`src/rtl/uart_pkg.sv`:
```
`default_nettype none
// ============================================================================
// Module      : uart_pkg
// Description : Shared ASCII constants, baud divisor and line-buffer FSM state.
// Revision    : 1.0 - initial release
// ============================================================================
package uart_pkg;

  localparam logic [7:0] c_ascii_bs       = 8'h08;
  localparam logic [7:0] c_ascii_lf       = 8'h0A;
  localparam logic [7:0] c_ascii_cr       = 8'h0D;
  localparam logic [7:0] c_ascii_del      = 8'h7F;
  localparam logic [7:0] c_ascii_print_lo = 8'h20;
  localparam logic [7:0] c_ascii_print_hi = 8'h7E;

  // 100 MHz system clock at 115200 baud.
  localparam int BAUD_DIV = 868;

  typedef enum logic [1:0] {
    ST_COLLECT = 2'd0,
    ST_REPLAY  = 2'd1,
    ST_EMIT_CR = 2'd2,
    ST_EMIT_LF = 2'd3
  } lb_state_e;

  function automatic logic is_printable(input logic [7:0] b);
    return (b >= c_ascii_print_lo) && (b <= c_ascii_print_hi);
  endfunction

endpackage
`default_nettype wire

```
`src/rtl/uart_line_buffer_if.sv`:
```
`default_nettype none
// ============================================================================
// Module      : uart_line_buffer_if
// Description : RX strobe, TX handshake and status bundle for the line buffer.
// Revision    : 1.0 - initial release
// ============================================================================
interface uart_line_buffer_if #(
  parameter int LW = 5
);
  logic [7:0]    in_data;
  logic          in_valid;
  logic [7:0]    out_data;
  logic          out_valid;
  logic          out_ready;
  logic [LW-1:0] line_len;
  logic          busy;
  logic          overflow;
  logic          rx_lost;

  // The line buffer itself is the slave side.
  modport slave (
    input  in_data, in_valid, out_ready,
    output out_data, out_valid, line_len, busy, overflow, rx_lost
  );

  modport master (
    output in_data, in_valid, out_ready,
    input  out_data, out_valid, line_len, busy, overflow, rx_lost
  );
endinterface
`default_nettype wire

```
`src/rtl/uart_line_buffer.sv`:
```
`default_nettype none
// ============================================================================
// Module      : uart_line_buffer
// Description : Collects an edited line from UART RX and replays it plus CR LF.
// Revision    : 1.0 - initial release
// ============================================================================
module uart_line_buffer
  import uart_pkg::*;
#(
  parameter int DEPTH = 16,
  parameter int LW    = $clog2(DEPTH) + 1
) (
  input  logic                  clk,
  input  logic                  rst,
  uart_line_buffer_if.slave     bus
);

  localparam int            AW      = $clog2(DEPTH);
  localparam logic [LW-1:0] c_depth = LW'(DEPTH);

  lb_state_e     state_q;
  logic [LW-1:0] count_q;
  logic [LW-1:0] rd_idx_q;
  logic [LW-1:0] rd_idx_d;
  logic [7:0]    out_data_q;
  logic          out_valid_q;
  logic          overflow_q;
  logic          rx_lost_q;
  logic [7:0]    line_q [DEPTH];

  assign rd_idx_d = rd_idx_q + LW'(1);

  always_ff @(posedge clk) begin
    if (rst) begin
      state_q     <= ST_COLLECT;
      count_q     <= '0;
      rd_idx_q    <= '0;
      out_data_q  <= 8'h00;
      out_valid_q <= 1'b0;
      overflow_q  <= 1'b0;
      rx_lost_q   <= 1'b0;
    end else begin
      if (bus.in_valid && (state_q != ST_COLLECT)) begin
        rx_lost_q <= 1'b1;
      end

      case (state_q)
        ST_COLLECT: begin
          if (bus.in_valid) begin
            if (is_printable(bus.in_data)) begin
              if (count_q < c_depth) begin
                line_q[count_q[AW-1:0]] <= bus.in_data;
                count_q                 <= count_q + LW'(1);
              end else begin
                overflow_q <= 1'b1;
              end
            end else if ((bus.in_data == c_ascii_bs) || (bus.in_data == c_ascii_del)) begin
              if (count_q != '0) begin
                count_q <= count_q - LW'(1);
              end
            end else if (bus.in_data == c_ascii_cr) begin
              // First output byte is loaded here so it is valid the very next cycle.
              out_valid_q <= 1'b1;
              rd_idx_q    <= '0;
              if (count_q == '0) begin
                state_q    <= ST_EMIT_CR;
                out_data_q <= c_ascii_cr;
              end else begin
                state_q    <= ST_REPLAY;
                out_data_q <= line_q[0];
              end
            end
          end
        end

        ST_REPLAY: begin
          if (bus.out_ready) begin
            if (rd_idx_q == count_q - LW'(1)) begin
              state_q    <= ST_EMIT_CR;
              out_data_q <= c_ascii_cr;
            end else begin
              rd_idx_q   <= rd_idx_d;
              out_data_q <= line_q[rd_idx_d[AW-1:0]];
            end
          end
        end

        ST_EMIT_CR: begin
          if (bus.out_ready) begin
            state_q    <= ST_EMIT_LF;
            out_data_q <= c_ascii_lf;
          end
        end

        ST_EMIT_LF: begin
          if (bus.out_ready) begin
            state_q     <= ST_COLLECT;
            out_valid_q <= 1'b0;
            count_q     <= '0;
            rd_idx_q    <= '0;
            overflow_q  <= 1'b0;
          end
        end

        default: begin
          state_q     <= ST_COLLECT;
          out_valid_q <= 1'b0;
        end
      endcase
    end
  end

  assign bus.out_data  = out_data_q;
  assign bus.out_valid = out_valid_q;
  assign bus.line_len  = count_q;
  assign bus.busy      = (state_q != ST_COLLECT);
  assign bus.overflow  = overflow_q;
  assign bus.rx_lost   = rx_lost_q;

endmodule
`default_nettype wire

```
`src/flat_wrapper.sv`:
```
// flat-port wrapper written by rule: the top's interface ports become plain ports
module uart_line_buffer_flat import uart_pkg::*;
#(
  parameter int DEPTH = 16,
  parameter int LW    = $clog2(DEPTH) + 1
)
  (clk, rst, bus_in_data, bus_in_valid, bus_out_ready, bus_out_data, bus_out_valid, bus_line_len, bus_busy, bus_overflow, bus_rx_lost);
  uart_line_buffer_if #(.LW(LW)) bus_i ();
  input  logic clk;
  input  logic rst;
  input wire logic [$bits(bus_i.in_data)-1:0] bus_in_data;
  input wire logic [$bits(bus_i.in_valid)-1:0] bus_in_valid;
  input wire logic [$bits(bus_i.out_ready)-1:0] bus_out_ready;
  output wire logic [$bits(bus_i.out_data)-1:0] bus_out_data;
  output wire logic [$bits(bus_i.out_valid)-1:0] bus_out_valid;
  output wire logic [$bits(bus_i.line_len)-1:0] bus_line_len;
  output wire logic [$bits(bus_i.busy)-1:0] bus_busy;
  output wire logic [$bits(bus_i.overflow)-1:0] bus_overflow;
  output wire logic [$bits(bus_i.rx_lost)-1:0] bus_rx_lost;
  assign bus_i.in_data = bus_in_data;
  assign bus_i.in_valid = bus_in_valid;
  assign bus_i.out_ready = bus_out_ready;
  assign bus_out_data = bus_i.out_data;
  assign bus_out_valid = bus_i.out_valid;
  assign bus_line_len = bus_i.line_len;
  assign bus_busy = bus_i.busy;
  assign bus_overflow = bus_i.overflow;
  assign bus_rx_lost = bus_i.rx_lost;
  uart_line_buffer #(.DEPTH(DEPTH), .LW(LW)) u_core (.clk(clk), .rst(rst), .bus(bus_i));
endmodule
```
`config.mk`:
```
export PLATFORM = ihp-sg13g2
export DESIGN_NAME = uart_line_buffer_flat
export DESIGN_NICKNAME = d
export VERILOG_FILES = /design/src/rtl/uart_pkg.sv /design/src/rtl/uart_line_buffer_if.sv /design/src/rtl/uart_line_buffer.sv /design/src/flat_wrapper.sv
export SDC_FILE = /design/constraint.sdc
export NUM_CORES = 1
export LEC_CHECK = 0
export ABC_AREA = 1
export BUFFER_PORTS_ARGS = -buffer_cell sg13g2_buf_4
export CORE_MARGIN = 30
export CORE_UTILIZATION = 55
export DETAILED_ROUTE_END_ITERATION = 8
export HOLD_SLACK_MARGIN = 0.06
export PLACE_DENSITY = 0.71
export SLEW_MARGIN = 20
export SYNTH_ARGS = -nofsm -noshare
export SYNTH_HDL_FRONTEND = slang
export SYNTH_SLANG_ARGS = --single-unit
```
`constraint.sdc`:
```
create_clock -name clk -period 2 [get_ports clk]
set_clock_uncertainty 0.1 [all_clocks]
set_input_delay 0.2 -clock clk [delete_from_list [all_inputs] [get_ports clk]]
set_output_delay 0.2 -clock clk [all_outputs]
set_load 0.05 [all_outputs]
```
# == Word level (Yosys, flattened, before mapping) ==
# Memories as Yosys holds them, arrays and structs flattened.
# Cells that the tools add are included.
# totals
ff_bits,23
ramBits,128
inputBits,12
out_inout_bits,17
elab_cells,100
n_memories,1
# op_classes
addsub,3
magnitude_cmp,3
eq_ne,21
n_mux,49
n_reduce_logical,16
# mem_list
name,depth,width,read_ports,rd_ports_with_merged_regs,wr,line,source
u_core.line_q,16,8,2,0,1,uart_line_buffer.sv:29,logic [7:0] line_q [DEPTH];
# op_table
operator,count
8-bit 2-to-1 mux,8
5-bit 2-to-1 mux,12
8-bit one-hot mux with 3 select lines,1
2-bit 2-to-1 mux,9
"8-bit by 4-bit equality test with 1-bit output, second input constant",2
"2-bit inequality test, second input constant",8
8-bit AND reduction,2
5-bit one-hot mux with 3 select lines,1
1-bit 2-to-1 mux,14
6-bit AND reduction,2
"5-bit by 1-bit adder with 5-bit output, second input constant",2
5-bit one-hot mux with 2 select lines,1
"8-bit by 7-bit equality test with 1-bit output, second input constant",1
"8-bit by 6-bit greater-or-equal comparator with 1-bit output, second input constant",1
"8-bit by 7-bit <= comparator with 1-bit output, second input constant",1
2-bit one-hot mux with 4 select lines,1
7-bit AND reduction,1
"2-bit by 1-bit inequality test with 1-bit output, second input constant",3
"3-bit by 1-bit inequality test with 1-bit output, second input constant",2
3-bit nonzero test,2
5-bit equality test,1
5-bit logical NOT,1
"5-bit less-than comparator, second input constant",1
5-bit AND reduction,1
10 further kinds,14

# == Longest topological paths before layout ==
# Gate-level depths: netlist (run 1).
# logic_depth
ltp_word,7
mapped_depth,14
depth_no_buf,12

# == Worst setup path after synthesis (run 1) ==
# OpenSTA, ideal clock, no wires.
# synth_timing
path_kind,register to register
startpoint,"reg u_core.count_q[0], in the netlist u_core.bus.line_len[0]"
endpoint,reg u_core.rd_idx_q[0]
setup_ns,0.118
arrival_time_ns,1.323
t_required_ns,1.782
path_slack_ns,0.459
stages_incl_launch_ff,13
path_buffers,2
synth_period_minus_slack_ns,1.541
path_cell_list,dfrbpq_1 > buf_4 > nand2_1 > nand2_1 > xnor2_1 > nand2_1 > nor2_2 > nand3_1 > buf_2 > nand2_2 > inv_2 > nor2_1 > nor2_1
# synth_between
elab_chain_len,4
# synth_rtl
item,line,source
"start, declared",uart_line_buffer.sv:22,logic [LW-1:0] count_q;
"start signal, assigned",uart_line_buffer.sv:53,count_q <= count_q + LW'(1);
"start signal, assigned",uart_line_buffer.sv:59,count_q <= count_q - LW'(1);
5-bit by 1-bit subtractor with 5-bit output,uart_line_buffer.sv:78,if (rd_idx_q == count_q - LW'(1)) begin
5-bit equality test,uart_line_buffer.sv:78,
2-bit inequality test (no source line),-,
8-bit AND reduction (no source line),-,
"end signal, assigned",uart_line_buffer.sv:82,rd_idx_q <= rd_idx_d;
"end, declared",uart_line_buffer.sv:23,logic [LW-1:0] rd_idx_q;
# Every way passes these cells.
# A chain may end at the register's enable or synchronous reset.

# == Worst setup path in the final report (run 1) ==
# layout_timing
startpoint,in bus_in_data[2]
endpoint,"reg u_core.out_data_q[5], in the netlist u_core.bus.out_data[5]"
# layout_between
elab_chain_len,4
elab_cells_between_ends,11
classes_between,order compare (2); eq/ne (6); reduce/logical (3)
# layout_rtl
item,line,source
"start, declared",flat_wrapper.sv:11,input wire logic [$bits(bus_i.in_data)-1:0] bus_in_data;
"8-bit by 6-bit greater-or-equal comparator with 1-bit output, or another cell as far along",uart_pkg.sv:27,return (b >= c_ascii_print_lo) && (b <= c_ascii_print_hi);
1-bit logical AND or 1-bit logical OR (tied branches),"uart_pkg.sv:27, uart_line_buffer.sv:57",
2-bit inequality test (no source line),-,
7-bit AND reduction (no source line) (*),-,
"end signal, assigned",uart_line_buffer.sv:67,out_data_q <= c_ascii_cr;
"end signal, assigned",uart_line_buffer.sv:70,out_data_q <= line_q[0];
"end signal, assigned",uart_line_buffer.sv:80,out_data_q <= c_ascii_cr;
"end, declared",uart_line_buffer.sv:25,logic [7:0] out_data_q;
# Mark *: on every way between the ends. The rest lies on a longest branch, timed or not.

==> results.py, run 1 <==
metrics = {
    "status": {
        "status": "finished, violations left",
        "violations": "max-fanout violations",
    },
    "timing": {
        "rsz0062_at_grt": "false",
        "drv_fanout": 1,
        "slew_viol_final": 0,
        "fin_crit_sh_pct": 91.2,
        "finalSetupTns_ns": 0,
        "worst_pin_slew_ns": 0.336,
        "max_freq_ghz": 0.548,
        "finalSetupViolCount": 0,
        "fin_ws_ns": 0.175,
        "finalHoldViolCount": 0,
        "finalCriticalPeriod_ns": 1.82,
        "slew_headroom_pct": 86.6,
    },
    "global_routing": {
        "grt_max_degree": 17,
        "grt_pass1_vias": 6364,
        "antenna_found_initial": 0,
        "overflow": 0,
        "grt_usage_pct": 7.58,
        "grt_pass1_wl_mm": 42.1,
    },
    "clocking": {
        "clkTransAtPathRegs_ns": 0.03,
        "root_buffer": "buf_8",
        "cts_sinks": 151,
        "cts_made_buffers": 49,
        "clock_latency_ns": 0.37,
        "cts_tree": "built",
        "h-tree-depth": 5,
        "clk_path_buf_depth": 3,
    },
    "final_layout": {
        "nFillCells": 1185,
        "final_cell_mix": "nand2_1, dfrbpq_1, tiehi",
        "final_cells": 1112,
        "layout.nets": 1117,
        "drive_gt1_share_pct": 12.9,
        "syn2layout_area_growth_pct": 23.7,
        "final_common_cell": "nand2_1",
        "fin_util_pct": 68.9,
        "diodes": 0,
        "multi_input_area_um2": 5330,
        "seqCellArea_um2": 7400,
    },
    "floorplan": {
        "die-height_um": 217,
        "placementRows": 41,
        "pin_count": 29,
        "fp.dieW_um": 217,
        "dieArea_um2": 47000,
        "nWellTaps": 0,
        "start_util_pct": 55.7,
        "coreArea_um2": 24300,
    },
    "placement": {
        "gp_congestion": 0.499,
        "placed_cells": 1046,
        "dp_hpwl_mm": 20.2,
        "port_buffers": 28,
        "dp_slack_ns": 0.185,
    },
    "power_and_ir_drop": {
        "p_sw_w": 0.00144,
        "leakagePower_nw": 569,
        "power_frac_clock_pct": 40.3,
        "finalPower_w": 0.00848,
        "irDropWorstVdd_v": 0.0172,
        "p_per_area_nw_per_um2": 507,
        "comb_power_share_pct": 5.7,
        "power_frac_seq_pct": 54.0,
        "internal_power_w": 0.00704,
        "swShare_pct": 17.0,
    },
    "routing": {
        "routed_wl_mm": 27.0,
        "firstDrtPassIters": 5,
        "drc_errors": 0,
        "wl_metal3_mm": 12.6,
        "drtIter0Drc": 313,
        "via_count": 6350,
        "wl_metal2_mm": 13.6,
        "vias_per_cell": 5.71,
        "avgRoutedWirePerCell_um": 24.3,
        "drtAntennaViolNets": 0,
        "metal4RoutedLength_um": 808,
    },
    "yosys": {
        "postSynthCellCount": 843,
        "synth_cell_type_count": 30,
        "yosysWarnings": 1,
        "netlist_area_um2": 13500,
        "synth_seq_cells": 151,
        "synth.avg_cell_area_um2": 16.0,
        "seq_area_frac_synth_pct": 54.7,
    },
    "worst_setup_path": {
        "crit_path_end_kind": "register",
        "cp_max_fo": 7,
        "crit_path_start_kind": "input pin",
        "criticalPathCategory": "in2reg",
        "required_ns": 2.15,
        "arrival_ns": 1.97,
    },
    "worst_hold_path": {
        "hold_path.class": "in2reg",
    },
    "flow_run": {
        "maxCapViolCount": 0,
    },
}
[what timing repair did]
item                                   in CTS  in global routing
setup buffers                               0                  0
setup endpoints to repair                   0                  2
gates resized for setup                     0                  1
hold buffers                                8                  0
endpoints found under the hold margin      27                  0
[cell usage after synthesis]
| library cell | instances | area (µm²) |
|---|---|---|
| a21oi_1 | 33 | 299 |
| a21oi_2 | 1 | 14.5 |
| a22oi_1 | 54 | 586 |
| and2_1 | 16 | 145 |
| buf_1 | 17 | 123 |
| buf_2 | 18 | 163 |
| buf_4 | 4 | 58.1 |
| buf_8 | 9 | 212 |
| dfrbpq_1 | 151 | 7400 |
| inv_1 | 29 | 158 |
| inv_2 | 5 | 36.3 |
| inv_4 | 3 | 32.7 |
| nand2_1 | 177 | 1280 |
| nand2_2 | 36 | 392 |
| nand2b_1 | 2 | 18.1 |
| nand3_1 | 68 | 617 |
| nand3b_1 | 2 | 25.4 |
| nand4_1 | 3 | 32.7 |
| nor2_1 | 62 | 450 |
| nor2_2 | 10 | 109 |
| nor2b_1 | 14 | 127 |
| nor2b_2 | 1 | 12.7 |
| nor3_1 | 2 | 18.1 |
| nor3_2 | 4 | 65.3 |
| nor4_1 | 2 | 21.8 |
| o21ai_1 | 113 | 1030 |
| or2_1 | 1 | 9.07 |
| tiehi | 1 | 7.26 |
| xnor2_1 | 4 | 58.1 |
| xor2_1 | 1 | 14.5 |
[layer usage]
layer   GRT usage [%]  part of all wire [%]
Metal2           18.0                    50
Metal4         0.0915                   3.0
Metal3           12.8                    47
Metal5              0                     0
[worst max-delay path, cell delays in order]
cell and delay [ns]:
dlygate4sd3_1 0.35, buf_4 0.09, inv_2 0.06, nor3_2 0.12, nand2_1 0.07, o21ai_1 0.24
nand3_1 0.20, nor2_1 0.29, inv_1 0.19, nor2_1 0.10, a21oi_1 0.07
[final cells by class]
cell class,instances,share of cell area [%]
clock buffers,49,9.00
clock inverters,9,0.293
inverters,37,1.36
multi-input cells,606,31.9
flip-flops and latches,151,44.3
tie cells,151,6.56
repair buffers,109,6.64
[cells by family (layout without fill, tap and decap cells)]
logic type | count (synthesis) | count (layout) | synth area share (%)
other cells | 1 | 151 | 0.0537
buf+inv | 85 | 204 | 5.80
xor+xnor | 5 | 5 | 0.537
compound gates | 201 | 201 | 14.2
simple gates | 400 | 400 | 24.6
flops | 151 | 151 | 54.7
[power by group through the flow]
stage	registers [W]	logic [W]	clock network [W]
after floorplan	0.00458	0.000348	0
after global placement	0.00461	0.000458	0
after detailed placement	0.00461	0.000467	0
after CTS	0.00458	0.000480	0.00345
after global routing	0.00460	0.000547	0.00359
final	0.00458	0.000485	0.00342
[through the flow]
step	cell area (µm²)	hold WS (ns)
final	16700	0.0968
after global routing	16700	0.0942
after CTS	16700	0.0889
after detailed placement	15000	0.171
after global placement	15000	0.169
after floorplan	14600	0.157
[state kept, by name, indices dropped and copies added (netlist names)]
name and count:
u_core.bus.line_len 5, u_core.bus.out_data 8, u_core.bus.out_valid 1, u_core.bus.overflow 1, u_core.bus.rx_lost 1, u_core.line_q 128
u_core.rd_idx_q 5, u_core.state_q 2
[path summary, 6_finish.rpt]
kind / endpoint / cells after the start / slack [ns] / startpoint
hold / removal: u_core.line_q[7][5] / 4 / 0.1 / bus_in_data[5]
setup / recovery: u_core.bus.out_data[5] / 11 / 0.18 / bus_in_data[2]
setup reg to reg: u_core.bus.out_data[7] / 11 / 0.20 / u_core.rd_idx_q[1]
hold reg to reg: u_core.line_q[14][7] / 1 / 0.17 / u_core.line_q[14][7]
No activity file was read; power rests on OpenSTA's default activity.
==> inputs of run 2 (changes only) <==
Settings changed: CELL_PAD_IN_SITES_DETAIL_PLACEMENT from default to 1, CELL_PAD_IN_SITES_GLOBAL_PLACEMENT from default to 1, CORE_UTILIZATION 55 to 53, PLACE_DENSITY 0.71 to 0.83.
==> results.py, run 2 (synthesis results as in run 1) <==
metrics = {
    "status": {
        "status": "finished, violations left",
        "violations": "max-fanout violations",
    },
    "power_and_ir_drop": {
        "irDropWorstVdd_v": 0.00977,
        "leakagePower_nw": 513,
        "p_per_area_nw_per_um2": 512,
    },
    "routing": {
        "wl_metal2_mm": 17.4,
        "routed_wl_mm": 31.9,
        "drc_errors": 0,
        "vias_per_cell": 6.09,
        "firstDrtPassIters": 4,
        "avgRoutedWirePerCell_um": 28.7,
        "drtAntennaViolNets": 0,
        "via_count": 6789,
        "wl_metal3_mm": 13.2,
        "drtIter0Drc": 329,
        "metal4RoutedLength_mm": 1.31,
    },
    "floorplan": {
        "placementRows": 42,
        "coreArea_um2": 25300,
        "start_util_pct": 53.4,
        "dieArea_um2": 48300,
        "pin_count": 29,
        "fp.dieW_um": 220,
        "die-height_um": 220,
        "nWellTaps": 0,
    },
    "global_routing": {
        "grt_max_degree": 17,
        "grt_usage_pct": 8.90,
        "grt_pass1_wl_mm": 49.6,
        "grt_pass1_vias": 6964,
        "overflow": 0,
        "antenna_found_initial": 0,
    },
    "clocking": {
        "cts_sinks": 151,
        "h-tree-depth": 5,
        "clkTransAtPathRegs_ns": 0.03,
        "clock_latency_ns": 0.37,
        "root_buffer": "buf_8",
        "cts_tree": "built",
        "clk_path_buf_depth": 3,
        "cts_made_buffers": 49,
    },
    "worst_setup_path": {
        "cpPeakStageDelay_ns": 0.35,
        "criticalPathCategory": "in2reg",
        "crit_top_cell": "nand2_2",
        "required_ns": 2.13,
        "arrival_ns": 2.01,
        "crit_path_end_kind": "register",
        "slowest_stage": "dlygate4sd3_1",
        "cp_max_fo": 7,
        "crit_path_start_kind": "input pin",
        "path_cells": "dlygate4sd3_1 > buf_4 > inv_4 > a21oi_1 > nand2_2 > inv_4 > nand2_2 > nor3_2 > nand2_2 > buf_1 > o21ai_1",
    },
    "final_layout": {
        "final_common_cell": "nand2_1",
        "drive_gt1_share_pct": 13.1,
        "nFillCells": 1666,
        "largest_reg_flops": 128,
        "final_area_um2": 16700,
        "syn2layout_area_growth_pct": 23.7,
        "final_cell_mix": "nand2_1, dfrbpq_1, tiehi",
        "diodes": 0,
        "layout.nets": 1119,
    },
    "placement": {
        "port_buffers": 28,
        "gp_congestion": 0.521,
        "dp_hpwl_mm": 23.8,
        "placed_cell_area_um2": 15000,
    },
    "timing": {
        "rsz0062_at_grt": "false",
        "max_freq_ghz": 0.532,
        "slew_viol_final": 0,
        "finalHoldViolCount": 0,
        "drv_fanout": 1,
        "finalSetupTns_ns": 0,
        "slew_headroom_pct": 86.8,
        "fin_crit_sh_pct": 93.9,
        "worst_pin_slew_ns": 0.331,
        "finalCriticalPeriod_ns": 1.88,
        "finalSetupViolCount": 0,
    },
    "worst_hold_path": {
        "hold_path.class": "in2reg",
    },
    "flow_run": {
        "maxCapViolCount": 0,
    },
}
-- run 2: worst paths after layout --
| path | slack [ns] | depth (start not counted) | startpoint | to |
|---|---|---|---|---|
| worst max-delay path | 0.12 | 11 | bus_in_data[6] | u_core.line_q[2][4] |
| worst min-delay path | 0.13 | 4 | bus_in_data[5] | u_core.line_q[13][5] |
| worst max register to register | 0.14 | 8 | u_core.state_q[0] | u_core.line_q[2][4] |
| worst min register to register | 0.18 | 1 | u_core.line_q[4][7] | u_core.line_q[4][7] |
-- run 2: what timing repair did --
item,4_1_cts,5_1_grt
resized for setup,0,1
hold endpoints to repair,15,0
hold buffers,8,0
setup buffers,0,2
setup endpoints to repair,0,10
-- run 2: routing by layer --
metal / global-route usage (%) / part of all wire, % / vias up
Metal2: 23.1 / 54 / 3233
Metal3: 13.2 / 41 / 200
Metal5: 0 / 0.15 / -
Metal4: 0.272 / 4.1 / 4
Metal1: - / - / 3352
-- run 2: critical path: cells and delay by family --
kind / cells / cell delay, ns
AO/OA/AOI/OAI: 2 / 0.27
AND/OR/NAND/NOR: 4 / 0.81
buffers and inverters: 5 / 0.74
-- run 2: per-stage QoR --
stage	power, W	hold WS (ns)	setup WS (ns)	std cells	utilization [%]
floorplan	0.00493	0.157	0.459	993	-
global placement	0.00507	0.169	0.173	1046	59.3
detailed placement	0.00510	0.173	0.105	1046	59.3
CTS	0.00857	0.0971	0.123	1112	65.9
global route	0.00880	0.123	0.0144	1114	66.1
finish	0.00855	0.130	0.121	1114	66.1
-- run 2: layout make-up --
type | count | area [µm²] | area share [%]
Clock buffer | 49 | 1500 | 9.00
Clock inverter | 9 | 49.0 | 0.293
Inverter | 37 | 227 | 1.36
Multi-Input combinational cell | 606 | 5330 | 31.9
Sequential cell | 151 | 7400 | 44.2
Tie cell | 151 | 1100 | 6.55
Timing Repair Buffer | 111 | 1120 | 6.67
-- run 2: power breakdown --
group	internal (W)	switching [W]
logic	0.000195	0.000306
registers	0.00446	0.000132
clock network	0.00238	0.00108
==> inputs of run 3 (changes only) <==
Settings changed: CTS_BUF_LIST from default to sg13g2_buf_16.
==> results.py, run 3 (synthesis results as in run 1) <==
metrics = {
    "status": {
        "status": "finished, violations left",
        "violations": "max-fanout violations",
    },
    "final_layout": {
        "syn2layout_area_growth_pct": 29.1,
        "drive_gt1_share_pct": 13.3,
        "final_cells": 1116,
        "multi_input_area_um2": 5330,
        "final_common_cell": "nand2_1",
        "layout.nets": 1121,
        "largest_reg_flops": 128,
        "seqCellArea_um2": 7400,
        "final_cell_mix": "nand2_1, dfrbpq_1, tiehi",
        "nFillCells": 1585,
        "fin_util_pct": 69.0,
        "diodes": 0,
    },
    "timing": {
        "finalCriticalPeriod_ns": 1.88,
        "fin_crit_sh_pct": 93.9,
        "finalSetupViolCount": 0,
        "whs_ns": 0.131,
        "worst_pin_slew_ns": 0.375,
        "finalSetupTns_ns": 0,
        "slew_viol_final": 0,
        "max_freq_ghz": 0.533,
        "rsz0062_at_grt": "false",
        "finalHoldViolCount": 0,
        "slew_headroom_pct": 85.0,
        "drv_fanout": 1,
    },
    "power_and_ir_drop": {
        "power_frac_clock_pct": 48.7,
        "finalPower_w": 0.0100,
        "swShare_pct": 18.0,
        "irDropWorstVdd_v": 0.0126,
        "leakagePower_nw": 490,
        "comb_power_share_pct": 5.3,
        "p_per_area_nw_per_um2": 574,
        "p_sw_w": 0.00180,
        "power_frac_seq_pct": 46.0,
        "internal_power_w": 0.00822,
    },
    "routing": {
        "drtAntennaViolNets": 0,
        "routed_wl_mm": 35.9,
        "drc_errors": 0,
        "wl_metal3_mm": 13.9,
        "wl_metal2_mm": 19.7,
        "vias_per_cell": 6.42,
        "route.top_layer_used": "Metal5",
        "metal4RoutedLength_mm": 2.34,
        "avgRoutedWirePerCell_um": 32.2,
        "drtIter0Drc": 424,
        "firstDrtPassIters": 4,
        "via_count": 7162,
    },
    "global_routing": {
        "grt_pass1_vias": 7216,
        "grt_usage_pct": 10.0,
        "antenna_found_initial": 0,
        "overflow": 0,
        "grt_pass1_wl_mm": 55.0,
        "grt_max_degree": 17,
    },
    "floorplan": {
        "nWellTaps": 0,
        "pin_count": 29,
        "coreArea_um2": 25300,
        "dieArea_um2": 48300,
        "die-height_um": 220,
        "fp.dieW_um": 220,
        "start_util_pct": 53.4,
        "placementRows": 42,
    },
    "clocking": {
        "cts_sinks": 151,
        "cts_made_buffers": 49,
        "clk_path_buf_depth": 3,
        "clkTransAtPathRegs_ns": 0.02,
        "clock_latency_ns": 0.29,
        "cts_tree": "built",
        "h-tree-depth": 5,
        "root_buffer": "buf_16",
    },
    "worst_setup_path": {
        "arrival_ns": 1.93,
        "criticalPathCategory": "in2reg",
        "cpPeakStageDelay_ns": 0.35,
        "path_cells": "dlygate4sd3_1 > buf_4 > inv_2 > nor3_2 > nand2_1 > o21ai_1 > nand3_1 > nor2_2 > buf_1 > o21ai_1 > a21oi_1",
        "crit_path_end_kind": "register",
        "crit_path_start_kind": "input pin",
        "slowest_stage": "dlygate4sd3_1",
        "cp_max_fo": 6,
        "crit_top_cell": "o21ai_1",
        "required_ns": 2.05,
    },
    "worst_hold_path": {
        "hold_path.class": "in2reg",
    },
    "placement": {
        "placed_cells": 1046,
        "gp_congestion": 0.521,
        "port_buffers": 28,
        "dp_hpwl_mm": 23.8,
    },
    "flow_run": {
        "maxCapViolCount": 0,
    },
}
[run 3: changes by cell type in the layout (fill, tap and decap cells not counted)]
cell,change
buf_1,+1
buf_16,+33
buf_2,+2
buf_8,-33
dlygate4sd3_1,-1
[run 3: stage by stage]
stage               instance area (µm²)  worst slack [ns]
CTS                               17400            0.0470
global placement                  15000             0.173
finish                            17400             0.123
global route                      17400            0.0279
floorplan                         14600             0.459
detailed placement                15000             0.105
[run 3: routing by layer]
metal,vias to the layer above,global-route usage [%]
Metal1,3365,-
Metal2,3462,27.0
Metal3,331,13.9
Metal4,4,0.598
Metal5,-,0
[run 3: what timing repair did]
item / in CTS / in global routing
endpoints found under the setup margin: 0 / 23
setup buffers: 0 / 5
hold buffers: 7 / 0
endpoints found under the hold margin: 10 / 0
resized for setup: 0 / 1
[run 3: layout make-up]
class	count	area share [%]
flip-flops and latches	151	42.4
multi-input cells	606	30.6
clock buffers	49	12.7
repair buffers	113	6.45
tie cells	151	6.28
inverters	37	1.30
clock inverters	9	0.281
[run 3: worst paths after layout]
kind | start | slack (ns) | endpoint | depth (start not counted)
worst max-delay path | bus_in_data[3] | 0.12 | u_core.bus.out_data[6] | 11
worst min-delay path | bus_in_data[1] | 0.13 | u_core.line_q[15][1] | 3
worst max register to register | u_core.rd_idx_q[0] | 0.20 | u_core.bus.out_data[6] | 10
worst min register to register | u_core.line_q[4][7] | 0.18 | u_core.line_q[4][7] | 1
[run 3: power groups by stage]
stage / clock network, W / logic [W] / registers, W
after floorplan: 0 / 0.000348 / 0.00458
after global placement: 0 / 0.000451 / 0.00462
after detailed placement: 0 / 0.000475 / 0.00462
after CTS: 0.00488 / 0.000515 / 0.00461
after global routing: 0.00504 / 0.000594 / 0.00463
final: 0.00488 / 0.000533 / 0.00461
[run 3: worst max-delay path, delay by kind of cell]
| family | cells | cell delay (ns) |
|---|---|---|
| compound gates | 3 | 0.45 |
| buf+inv | 4 | 0.69 |
| simple gates | 4 | 0.57 |
